$ cat src/rtl/nn_pkg.sv
// Shared widths, FSM state and index types
// for the output-layer training datapath.
package nn_pkg;

  localparam int ACT_W    = 10;
  localparam int ERR_W    = 12;
  localparam int WEIGHT_W = 8;
  localparam int N_W      = 8;

  typedef enum logic [1:0] {
    ST_IDLE,
    ST_CALC,
    ST_DONE
  } state_t;

  typedef logic [2:0] idx_t;

endpackage

$ cat src/rtl/wu_mac_sat.sv
// One weight step: w - ((err * x) >>> LR_SHIFT),
// clamped to the signed weight range.
module wu_mac_sat #(
  parameter int ACT_W    = 10,
  parameter int ERR_W    = 12,
  parameter int WEIGHT_W = 8,
  parameter int LR_SHIFT = 6
) (
  input  logic signed [ERR_W-1:0]    err_i,
  input  logic        [ACT_W-1:0]    x_i,
  input  logic signed [WEIGHT_W-1:0] w_i,
  output logic signed [WEIGHT_W-1:0] w_o
);

  localparam int PW   = ERR_W + ACT_W + 1;
  localparam int SW   = PW + 1;
  localparam int MAXI = 2**(WEIGHT_W-1) - 1;
  localparam int MINI = -(2**(WEIGHT_W-1));

  logic signed [PW-1:0] w_prod;
  logic signed [PW-1:0] w_delta;
  logic signed [SW-1:0] w_sum;

  // x is unsigned, so it gets a zero sign bit
  assign w_prod  = PW'(err_i) * PW'($signed({1'b0, x_i}));
  assign w_delta = w_prod >>> LR_SHIFT;
  assign w_sum   = SW'(w_i) - SW'(w_delta);

  always_comb begin
    w_o = w_sum[WEIGHT_W-1:0];
    if (w_sum > SW'(MAXI)) begin
      w_o = WEIGHT_W'(MAXI);
    end else if (w_sum < SW'(MINI)) begin
      w_o = WEIGHT_W'(MINI);
    end
  end

endmodule

$ cat src/rtl/output_weight_update.sv
// Sequential update of the 8 output-layer weights,
// one weight per cycle, with a done pulse.
module output_weight_update #(
  parameter int ACT_W    = nn_pkg::ACT_W,
  parameter int ERR_W    = nn_pkg::ERR_W,
  parameter int WEIGHT_W = nn_pkg::WEIGHT_W,
  parameter int LR_SHIFT = 6,
  parameter int INIT_W   = 1
) (
  input  logic                    clk_i,
  input  logic                    rst_i,
  input  logic                    en_i,
  input  logic                    load_i,
  input  logic [8*WEIGHT_W-1:0]   init_w_i,
  input  logic                    start_i,
  input  logic signed [ERR_W-1:0] err_i,
  input  logic [8*ACT_W-1:0]      x_i,
  output logic [8*WEIGHT_W-1:0]   w_o,
  output logic                    busy_o,
  output logic                    done_o
);

  import nn_pkg::*;

  localparam logic [WEIGHT_W-1:0] W_RST = WEIGHT_W'(INIT_W);

  state_t                      r_state;
  state_t                      w_nxt;
  idx_t                        r_idx;
  logic signed [ERR_W-1:0]     r_err;
  logic [8*ACT_W-1:0]          r_x;
  logic [8*WEIGHT_W-1:0]       r_w;
  logic                        r_busy;
  logic                        r_done;
  logic [ACT_W-1:0]            w_xk;
  logic signed [WEIGHT_W-1:0]  w_wk;
  logic signed [WEIGHT_W-1:0]  w_wnew;

  assign w_xk = r_x[int'(r_idx)*ACT_W +: ACT_W];
  assign w_wk = r_w[int'(r_idx)*WEIGHT_W +: WEIGHT_W];

  wu_mac_sat #(
    .ACT_W    (ACT_W),
    .ERR_W    (ERR_W),
    .WEIGHT_W (WEIGHT_W),
    .LR_SHIFT (LR_SHIFT)
  ) u_mac (
    .err_i (r_err),
    .x_i   (w_xk),
    .w_i   (w_wk),
    .w_o   (w_wnew)
  );

  always_comb begin
    w_nxt = r_state;
    unique case (r_state)
      ST_IDLE: begin
        if (!load_i && start_i) w_nxt = ST_CALC;
      end
      ST_CALC: begin
        if (r_idx == idx_t'(7)) w_nxt = ST_DONE;
      end
      ST_DONE: w_nxt = ST_IDLE;
      default: w_nxt = ST_IDLE;
    endcase
  end

  always_ff @(posedge clk_i) begin
    if (rst_i) begin
      r_state <= ST_IDLE;
      r_idx   <= '0;
      r_err   <= '0;
      r_x     <= '0;
      r_w     <= {8{W_RST}};
      r_busy  <= 1'b0;
      r_done  <= 1'b0;
    end else if (en_i) begin
      r_state <= w_nxt;
      // outputs lag the state by one edge
      r_busy  <= (r_state != ST_IDLE);
      r_done  <= (r_state == ST_DONE);
      if (r_state == ST_IDLE) begin
        if (load_i) begin
          r_w <= init_w_i;
        end else if (start_i) begin
          r_err <= err_i;
          r_x   <= x_i;
          r_idx <= '0;
        end
      end else if (r_state == ST_CALC) begin
        r_w[int'(r_idx)*WEIGHT_W +: WEIGHT_W] <= w_wnew;
        r_idx <= r_idx + idx_t'(1);
      end
    end
  end

  assign w_o    = r_w;
  assign busy_o = r_busy;
  // a pulse held over a disabled stretch appears once en returns
  assign done_o = r_done & en_i;

endmodule

$ cat config.mk
export PLATFORM = asap7
export DESIGN_NAME = output_weight_update
export DESIGN_NICKNAME = d
export VERILOG_FILES = /design/src/rtl/nn_pkg.sv /design/src/rtl/wu_mac_sat.sv /design/src/rtl/output_weight_update.sv
export SDC_FILE = /design/constraint.sdc
export NUM_CORES = 1
export LEC_CHECK = 0
export BUFFER_PORTS_ARGS = -buffer_cell BUFx3_ASAP7_75t_R
export CAP_MARGIN = 20
export CORE_MARGIN = 1.2
export CORE_UTILIZATION = 55
export CORNER = BC
export CTS_BUF_LIST = BUFx8_ASAP7_75t_R
export CTS_CLUSTER_DIAMETER = 25
export DETAILED_ROUTE_END_ITERATION = 10
export GPL_ROUTABILITY_DRIVEN = 0
export PLACE_DENSITY = 0.84
export SYNTH_ARGS = -nofsm -noshare
export SYNTH_HDL_FRONTEND = slang
export SYNTH_HIERARCHICAL = 1
export SYNTH_MINIMUM_KEEP_SIZE = 0
export SYNTH_SLANG_ARGS = --single-unit
$ cat constraint.sdc
# times in ps, capacitances in fF
create_clock -name clk_i -period 1010 [get_ports clk_i]
set_input_delay 101 -clock clk_i [delete_from_list [all_inputs] [get_ports clk_i]]
set_output_delay 101 -clock clk_i [all_outputs]
set_load 10 [all_outputs]
==> Yosys cells after proc, flatten, opt, wreduce, memory -nomap -nowiden <==
Cells that the tools add are included.
{ "totals": {"mem_bits_rw": 0, "out_inout_bits": 66, "romBits": 0, "ff_bits": 163, "elab_cells": 50, "latchBits": 0, "memories": 0, "input_bits": 161} }
{ "op_classes": {"multipliers": 2, "n_eq_ne": 8, "reduce_logical": 9, "shift": 4, "n_bitwise": 2, "n_div": 0, "magnitude_cmp": 2, "n_addsub": 3, "mux": 13} }
{ "op_table": {"columns": ["operator", "n"], "rows": [
  ["two-way mux 64 bit", 3],
  ["indexed part select 80 x 8 -> 10 bit", 1],
  ["bitwise mux 64 bit", 1],
  ["variable shift 8 x 33 -> 64 bit, first input constant", 1],
  ["indexed part select 64 x 7 -> 8 bit", 1],
  ["indexed part select 8 x 33 -> 64 bit", 1],
  ["negation 6 -> 33 bit", 1],
  ["greater-than comparator 24 x 8 -> 1 bit, second input constant", 1],
  ["less-than comparator 24 x 8 -> 1 bit, second input constant", 1],
  ["multiplier 12 x 11 -> 23 bit", 1],
  ["subtractor 8 x 17 -> 18 bit", 1],
  ["two-way mux 8 bit", 2],
  ["two-way mux 3 bit", 4],
  ["!= test 2 bit, second input constant", 5],
  ["AND reduction 4 bit", 2],
  ["multiplier 3 x 3 -> 6 bit, second input constant", 1],
  ["AND reduction 3 bit", 2],
  ["two-way mux 2 bit", 2],
  ["one-hot mux 2 bit (2 select lines)", 1],
  ["nonzero test 2 bit", 2],
  ["adder 3 x 1 -> 3 bit, second input constant", 1],
  ["equality test 3 bit, second input constant", 1],
  ["equality test 2 x 1 -> 1 bit, second input constant", 1],
  ["equality test 2 bit, second input constant", 1],
  ["other kinds (5)", 5]
]} }

==> Depth between registers and ports, before layout <==
Gate-level depths: netlist (run 1).
{ "logic_depth": {"ltp_word": 11, "ltp_mapped": 43, "depth_no_buf": 39} }

==> Modules after synthesis <==
The synthesis (run 1) kept the hierarchy.
{ "modules_own_cells": {"columns": ["module", "seq_area_each_um2", "area_each_um2", "cells_each", "instances"], "rows": [
  ["output_weight_update", 47.531, 129.193, 1013, 1],
  ["wu_mac_sat", 0.000, 86.139, 798, 1]
]} }

==> Least setup slack after synthesis (run 1) <==
No wires, ideal clock.
{ "synth_timing": {"path_kind": "register -> register", "start": "register r_idx[1]", "end": "register r_w[49] (netlist: w_o[49])", "setup_time_ps": 10.1, "slack_ps": 17.6, "path_stages_with_launch": 40, "n_path_buf": 4, "arrival_time_ps": 982.3, "synth_period_minus_slack_ps": 992.4, "required_time_ps": 999.9, "cell_sequence": "DFFHQNx1 BUFx2 INVx2 BUFx2 BUFx2 AO21x1 OA211x2 AOI21x1 BUFx2 AND2x2 FAx1 INVx1 FAx1 XOR2x2 FAx1 INVx1 FAx1 FAx1 [4 not listed] INVx1 FAx1 INVx1 OA21x2 OA211x2 AO211x2 AO221x1 OA211x2 AO32x1 MAJx2 AO32x1 XOR2x2 OR5x1 OA21x2 AO21x2 AND5x1 OR4x1 OA211x2"} }
{ "synth_between": {"elab_chain_len": 11, "elab_cells_between_ends": 15, "classes_between": "add/sub: 2; mul: 2; order compare: 2; shift: 4; mux: 5"} }
{ "synth_lines": {"columns": ["element", "line", "rtl"], "rows": [
  ["start: declaration", "output_weight_update.sv:29", "idx_t r_idx;"],
  ["start signal: assignment", "output_weight_update.sv:92", "r_idx <= r_idx + idx_t'(1);"],
  ["multiplier 3 x 3 -> 6 bit (*)", "output_weight_update.sv:39", "assign w_xk = r_x[int'(r_idx)*ACT_W +: ACT_W];"],
  ["indexed part select 80 x 8 -> 10 bit (*)", "output_weight_update.sv:39", null],
  ["named net w_xk[2]", "output_weight_update.sv:35", "logic [ACT_W-1:0] w_xk;"],
  ["multiplier 12 x 11 -> 23 bit (*)", "wu_mac_sat.sv:25", "assign w_prod = PW'(err_i) * PW'($signed({1'b0, x_i}));"],
  ["subtractor 8 x 17 -> 18 bit (*)", "wu_mac_sat.sv:27", "assign w_sum = SW'(w_i) - SW'(w_delta);"],
  ["less-than comparator 24 x 8 -> 1 bit", "wu_mac_sat.sv:33", "end else if (w_sum < SW'(MINI)) begin"],
  ["two-way mux 8 bit", "wu_mac_sat.sv:33", null],
  ["two-way mux 8 bit (*)", "wu_mac_sat.sv:31", "if (w_sum > SW'(MAXI)) begin"],
  ["named net w_wnew[1]", "output_weight_update.sv:37", "logic signed [WEIGHT_W-1:0] w_wnew;"],
  ["indexed part select 8 x 33 -> 64 bit (*)", "output_weight_update.sv:91", "r_w[int'(r_idx)*WEIGHT_W +: WEIGHT_W] <= w_wnew;"],
  ["bitwise mux 64 bit (*)", "output_weight_update.sv:91", null],
  ["two-way mux 64 bit (*)", "output_weight_update.sv:90", "end else if (r_state == ST_CALC) begin"],
  ["two-way mux 64 bit (*)", "output_weight_update.sv:82", "if (r_state == ST_IDLE) begin"],
  ["end signal: assignment", "output_weight_update.sv:74", "r_w <= {8{W_RST}};"],
  ["end signal: assignment", "output_weight_update.sv:84", "r_w <= init_w_i;"],
  ["end signal: indexed assignment", "output_weight_update.sv:91", null],
  ["end: declaration", "output_weight_update.sv:32", "logic [8*WEIGHT_W-1:0] r_w;"]
]} }
Mark *: on every way through the listed nets, which the timed path passes. The rest lies on a longest branch. The select of a mux whose other input is x is not followed.
A chain may end at the register's enable or synchronous reset.

==> Worst setup path in the final report (run 1) <==
{ "layout_timing": {"start": "register r_idx[1]", "end": "register r_w[52] (netlist: w_o[52])"} }
Same word-level chain as after synthesis.

==> results of run 1 <==
-- path summary, 6_finish.rpt --
| path | start | to | slack, ps | cells after the start |
|---|---|---|---|---|
| setup / recovery | r_idx[1] | w_o[52] | 29 | 40 |
| hold / removal | w_o[5] | w_o[5] | 47 | 2 |
| setup reg to reg | r_idx[1] | w_o[52] | 29 | 40 |
| hold reg to reg | w_o[5] | w_o[5] | 47 | 2 |
-- Yosys cell counts (5+ instances only) --
cell      count  area, um2
OA211x2     172      20.06
AND3x1       61      5.336
BUFx2       112      8.165
OA31x2        5      1.094
AO32x1       35      4.082
AND4x1       20      2.041
OR3x1        28      2.449
NAND2x1     184      16.10
AOI21x1      27      3.149
AND5x1       19      2.216
XOR2x2       22      3.528
BUFx12f       8      2.100
OAI21x1      14      1.633
OR5x1         5     0.5832
OR4x1        33      3.368
XNOR2x2      68      10.91
OA22x2       10      1.458
FAx1        103      21.02
AO21x2        9     0.9185
AO221x1      17      2.479
MAJx2        21      2.756
INVx1       267      11.68
DFFHQNx1    163      47.53
OR2x2        13      1.137
AOI211x1     11      1.925
BUFx3        19      1.662
NOR2x1       40      3.499
OA21x2       60      6.124
AO21x1       82      7.173
AND2x2      139      12.16
-- layer usage --
layer / GRT usage (%) / vias up / wire length [um]
M1: - / 6203 / -
M6: 0 / 2 / 0
M5: 2.784 / 2 / 208
M7: 0 / - / 0
M3: 26.07 / 1491 / 2579
M4: 3.620 / 236 / 716
M2: 27.54 / 9146 / 1633
-- timing repair --
item                       in CTS  in global routing
pin swaps                       1                  7
cloned                          0                  1
gates resized for setup         0                 11
setup endpoints to repair      34                 56
setup buffers                   3                 11
-- critical path: cells and delay by family, from the launching register on --
kind | cells | cell delay, ps
and+or+nand+nor | 7 | 166
DFF | 1 | 42
xor gates and xnor gates | 2 | 53
adders and majority gates | 9 | 274
AOI/OAI and AO/OA | 14 | 315
buffers and inverters | 8 | 117
-- per-stage QoR --
stage	instances	power, uW	area [um2]
6_report	2112	758.5	235.9
5_1_grt	2112	773.9	235.9
4_1_cts	2100	754.1	234.5
3_5_place_dp	2066	570.8	229.5
3_3_place_gp	2065	567.7	229.3
2_1_floorplan	1811	519.3	215.3
-- cell families after synthesis --
family / count (synthesis) / synth area share [%]
flops: 163 / 22.07
compound gates: 463 / 24.96
simple gates: 553 / 23.41
fa+ha+maj: 124 / 11.04
xor+xnor: 96 / 7.191
buf+inv: 412 / 11.31
-- state kept, by name, summed over array words and instances, names as in the netlist --
signal and count:
r_idx 3, w_o 64, r_x 80, r_state 2, busy_o 1, r_done 1, r_err 12
-- power by group through the flow --
stage          clock, uW  sequential, uW  combinational (uW)
2_1_floorplan          0             281                 239
3_3_place_gp           0             283                 285
3_5_place_dp           0             283                 288
4_1_cts              189             275                 289
5_1_grt              197             276                 301
6_report             190             275                 293
-- final cells by class --
cell class              count  area share, %
clock buffers              19          1.409
clock inverters            12         0.6056
inverters                 268          5.006
multi-input cells        1236          60.85
flip-flops and latches    163          20.16
well taps                 144          1.780
repair buffers            270          10.19
==> metrics.md, run 1 <==
| Metric | Value |
|---|---|
| Post-DRT Antenna Nets | `0` |
| Sequential share of power | `36.3%` |
| Post-Syn Nets | `2,075` |
| TritonCTS clock tree | `done` |
| Register area share after synthesis | `between 20% and 30%` |
| Avg Synthesized Cell Area | `0.1189 um2` |
| Core Region | `383.2 um2` |
| Outcome | `finished clean` |
| Full die area | `492.2 um2` |
| Mapped Area | `~220 um2` |
| Setup_tns | `0 ps` |
| Largest net degree at the start of global routing | `80` |
| Post-synth ARST share | `0%` |
| Final Max Tran Viols | `0` |
| Worst skew pair latency | `50 ps` |
| CP peak stage delay | `45 ps` |
| Static leakage | `0.1684 uW` |
| Most frequent cells in the layout | `266 x INVx1, 263 x BUFx3, 182 x NAND2x1, 172 x OA211x2, 161 x DFFHQNx1` |
| Relative slew margins | `a little under a quarter` |
| WL/cell | `2.433 um` |
| TritonCTS buffer count | `17` |
| Drt first-iter violations | `590` |
| PD cells | `roughly 3200 nW/um2` |
| Max VDD drop | `~1400 uV` |
| Area Overhead vs Synth | `9.561%` |
| Ports | `227` |
| Mapped Cells | `1,811` |
| Comb pwr share | `roughly two fifths` |
| WL final | `between 5000 and 6000 um` |
| Fin util | `roughly 62%` |
| Fin crit share | `between 90% and 100%` |
| Number of global-route vias before repair | `between 15,000 and 20,000` |
| Tightest Pin Transition | `~240 ps` |
| Net Sw Frac | `35.23%` |
| Multi-input logic area | `between 100 and 150 um2` |
| Clock sink total | `~160` |
| Hold_buf cts | `0` |
| CTS max path bufs | `2` |
| Fillers | `around 1,900` |
| Final worst slack | `just under 30 ps` |
| H-tree levels | `4` |
| Clock Power Share | `25.1%` |
| Worst hold path type | `flip-flop to flip-flop` |
| CP max FO | `13` |
| CP required | `1056 ps` |
| Synth cell types | `47` |
| Most frequent CP cell | `FAx1` |
| Min Tclk post-route | `980.6 ps` |
| Post-placement setup slack | `-18.37 ps` |
| Root Buffer | `BUFx8` |
| Min Hold Slack | `about 47 ps` |
| Register area | `around 48 um2` |
| Crit Path Category | `flip-flop to flip-flop` |
| DR vias | `17,080` |
| Port Buf Inserts | `226` |
| CTS clk-pin slew, worst paths | `16 ps` |
| Detailed placement HPWL | `3952 um` |
| # setup viols final | `0` |
| P_int | `around 490 uW` |
| Commonest non-fill, non-tap cell in the layout | `INVx1` |
| Worst setup EP type | `flip-flop` |
| Worst setup SP type | `flip-flop` |
| CP max-delay cell | `FAx1` |
| Crit path arrival time | `1027 ps` |
| Max_cap viols | `0` |
| Die width | `22.19 um` |
| Fin. Hold Viols | `0` |
| Main flop type after synthesis | `DFFHQNx1` |
| Clk_skew | `4.318 ps` |
| First-pass GRT wire length | `7948 um` |
| Post-route DRC | `0` |
| Number of synthesis warnings | `33` |
| ANT cells | `0` |
| Row count | `72` |
| Via/cell ratio | `8.087` |
| Pre-antenna DRT Iters | `4` |
| P_sw | `267.2 uW` |
| Starting Density | `a little under three fifths` |
| Synthesis-stage register bit count | `163` |
| Nets | `2,220` |
| Chip height | `22.19 um` |
| Fmax | `1020 MHz` |
| GR Overflow Total | `0` |
| Share of layout cells above drive strength 1 | `42.84%` |
| GR Util All Layers | `between 10% and 20%` |
Note: power is estimated with default switching activity, not from simulation.
==> run 2, diff against run 1 <==
--- a/config.mk
+++ b/config.mk
@@ -5,6 +5,7 @@
 export SDC_FILE = /design/constraint.sdc
 export NUM_CORES = 1
 export LEC_CHECK = 0
+export ABC_AREA = 1
 export BUFFER_PORTS_ARGS = -buffer_cell BUFx3_ASAP7_75t_R
 export CAP_MARGIN = 20
 export CORE_MARGIN = 1.2
==> metrics.md, run 2 <==
| Metric | Value |
|---|---|
| Outcome | `finished with violations` |
| Failing checks | `slew limit` |
| Nets | `2,356 (+6.1%)` |
| Fin. Hold Viols | `0 (unchanged)` |
| Setup slack, reg-to-reg | `46 ps (+17 ps)` |
| CP max-delay cell | `DFFHQNx1` |
| Static leakage | `0.1655 uW (-1.7%)` |
| Clk_skew | `4.544 ps (+0.2251 ps)` |
| Crit path arrival time | `1007 ps (-19 ps)` |
| Die width | `22.71 um (+2.4%)` |
| PD cells | `3101 nW/um2 (-3.5%)` |
| Max_cap viols | `0 (unchanged)` |
| TritonCTS buffer count | `17 (unchanged)` |
| Most frequent cells in the layout | `304 x INVx1, 241 x BUFx3, 228 x NAND2x1, 171 x AOI21x1, 164 x OAI21x1` |
| Min-delay src | `busy_o` |
| Max VDD drop | `1468 uV (+4.1%)` |
| # setup viols final | `0 (unchanged)` |
| CTS clk-pin slew, worst paths | `16 ps (about the same)` |
| Detailed placement HPWL | `3937 um (-0.38%)` |
| Clock Power Share | `26.0% (+0.9 points)` |
| TritonCTS clock tree | `done` |
| Full die area | `515.8 um2 (+4.8%)` |
| Mapped Cells | `1,931 (+6.6%)` |
| Top cell type's share of synthesized area | `20.95% (-1.1 points)` |
| GR Util All Layers | `11.45% (-0.93 points)` |
| Tightest Pin Transition | `339.7 ps (+95.49 ps)` |
| CP peak stage delay | `69 ps (+23 ps)` |
| Fillers | `2,005 (+7.0%)` |
| First-pass GRT wire length | `7752 um (-2.5%)` |
| Ports | `227 (unchanged)` |
| Net Sw Frac | `39.50% (+4.3 points)` |
| Post-DRT Antenna Nets | `0 (unchanged)` |
| Main flop type after synthesis | `DFFHQNx1` |
| P_sw | `307.0 uW (+15%)` |
| Crit Path Category | `flip-flop to flip-flop` |
| Worst skew pair latency | `51 ps (about the same)` |
| Cell with the most instances after synthesis | `INVx1` |
| Sequential share of power | `35.4% (-0.9 points)` |
| Starting Density | `56.08% (-0.12 points)` |
| Largest net degree at the start of global routing | `137 (+71%)` |
| Worst setup SP type | `flip-flop` |
| WL M3 | `2482 um (-3.8%)` |
| CP max FO | `16 (+3)` |
| Share of layout cells above drive strength 1 | `29.50% (-13 points)` |
| M2 Wirelength | `1628 um (-0.31%)` |
| Commonest non-fill, non-tap cell in the layout | `INVx1` |
| WL/cell | `2.135 um (-12%)` |
| Area Overhead vs Synth | `10.45%` |
| Most frequent CP cell | `NAND2x1` |
| Avg Synthesized Cell Area | `0.1175 um2 (-1.2%)` |
| Post-synth ARST share | `0% (unchanged)` |
| CP required | `1053 ps (-3 ps)` |
| Post-Syn Nets | `2,195 (+5.8%)` |
| Chip height | `22.71 um (+2.4%)` |
| Top reg by flops | `r_x` |
| Number of global-route vias before repair | `15,798 (-0.43%)` |
| Min Tclk post-route | `964.1 ps (-16.53 ps)` |
| Final Max Tran Viols | `40 (+40)` |
| Worst setup EP type | `flip-flop` |
| Synth area leaders | `DFFHQNx1 21%, FAx1 9.3%, NAND2x1 8.8%` |
| DR vias | `16,369 (-4.2%)` |
| WL final | `4810 um (-6.4%)` |
| Setup_tns | `0 ps (unchanged)` |
| Max FFs per register | `80 (unchanged)` |
| Port Buf Inserts | `226 (unchanged)` |
| DR top layer | `M6` |
| Number of synthesis warnings | `33 (unchanged)` |
| Drt first-iter violations | `359 (-39%)` |
| Fin crit share | `95.45% (-1.6 points)` |
| CTS max path bufs | `2 (unchanged)` |
| GR Overflow Total | `0 (unchanged)` |
| Leading area contributor after synthesis | `DFFHQNx1` |
| Worst hold path type | `flip-flop to flip-flop` |
| Critical path origin | `r_idx[1]` |
| H-tree levels | `4 (unchanged)` |
| Row count | `74 (+2.8%)` |
| Routed length on M4 | `503 um (-30%)` |
| Comb pwr share | `38.5% (about the same)` |
| Core Region | `404.6 um2 (+5.6%)` |
| Min Hold Slack | `43.21 ps (-3.961 ps)` |
| Reg-to-Reg Start | `r_idx[1]` |
| Relative slew margins | `-6.149% (-30 points)` |
| RSZ-0062 raised after global routing | `false` |
| Fmax | `1037 MHz (+1.7%)` |
| Clock sink total | `163 (unchanged)` |
| Via/cell ratio | `7.265 (-10%)` |
| Post-route DRC | `0 (unchanged)` |
| Synthesis-stage register bit count | `163 (unchanged)` |
| Pre-antenna DRT Iters | `4 (unchanged)` |
| Synth cell types | `39 (-17%)` |
| Mapped Area | `226.9 um2 (+5.4%)` |
| Register area share after synthesis | `20.95% (-1.1 points)` |
| ANT cells | `0 (unchanged)` |
| P_int | `470.0 uW (-4.3%)` |
| Post-synth top cells | `303 x INVx1, 229 x NAND2x1, 171 x AOI21x1` |
| Root Buffer | `BUFx8` |
| Hold_buf cts | `0 (unchanged)` |
## run 2: layout make-up
| cell class | instances | area, um2 | share of cell area (%) |
|---|---|---|---|
| clock buffer | 17 | 2.974 | 1.187 |
| inverter | 313 | 13.85 | 5.527 |
| sequential | 163 | 47.53 | 18.97 |
| multi-input combinational | 1352 | 157.1 | 62.67 |
| timing repair buffer | 245 | 21.62 | 8.628 |
| tap | 148 | 4.316 | 1.722 |
| clock inverter | 15 | 3.266 | 1.303 |
## run 2: power by group through the flow
stage	sequential [uW]	clock [uW]	combinational, uW
after floorplan	282	0	248
final	275	202	299
after CTS	275	202	298
after detailed placement	283	0	297
after global routing	276	210	310
after global placement	283	0	294
## run 2: stage by stage
| stage | utilization, % | worst slack (ps) | cells | power (uW) | cell area (um2) |
|---|---|---|---|---|---|
| 2_1_floorplan | - | 123.6 | 1931 | 530.0 | 226.9 |
| 3_3_place_gp | 60.38 | 58.32 | 2220 | 576.9 | 244.3 |
| 3_5_place_dp | 60.38 | 41.08 | 2220 | 579.9 | 244.3 |
| 4_1_cts | 61.92 | 38.15 | 2252 | 775.3 | 250.5 |
| 5_1_grt | 61.94 | 6.057 | 2253 | 795.6 | 250.6 |
| 6_report | 61.94 | 45.93 | 2253 | 777.2 | 250.6 |
## run 2: cells by family after synthesis
logic type | share of synthesized area (%)
buf+inv | 9.863
fa+ha+maj | 9.555
flops | 20.95
simple gates | 24.69
compound gates | 29.06
xor+xnor | 5.879
## run 2: final timing paths
check             endpoint  cells past startpoint
hold / removal      busy_o                      1
setup / recovery   w_o[41]                     37
hold reg to reg     busy_o                      1
setup reg to reg   w_o[41]                     37
## run 2: repair_timing
| action | in CTS | in global routing |
|---|---|---|
| setup endpoints to repair | 0 | 47 |
| setup buffers | 0 | 1 |
| resized for setup | 0 | 0 |
## run 2: layer usage
metal	up-vias	GRT usage, %
M6	0	0
M7	-	0
M1	6224	-
M2	9005	25.48
M4	193	2.667
M3	945	24.51
M5	2	2.756
## run 2: worst max-delay path, delay by kind of cell, from the launching register on
family / cells / cell delay, ps
buffers and inverters: 5 / 96
adder cells (fa/ha/maj): 5 / 212
AO/OA/AOI/OAI: 7 / 113
AND/OR/NAND/NOR: 16 / 318
flip-flops: 1 / 69
XOR/XNOR: 4 / 124
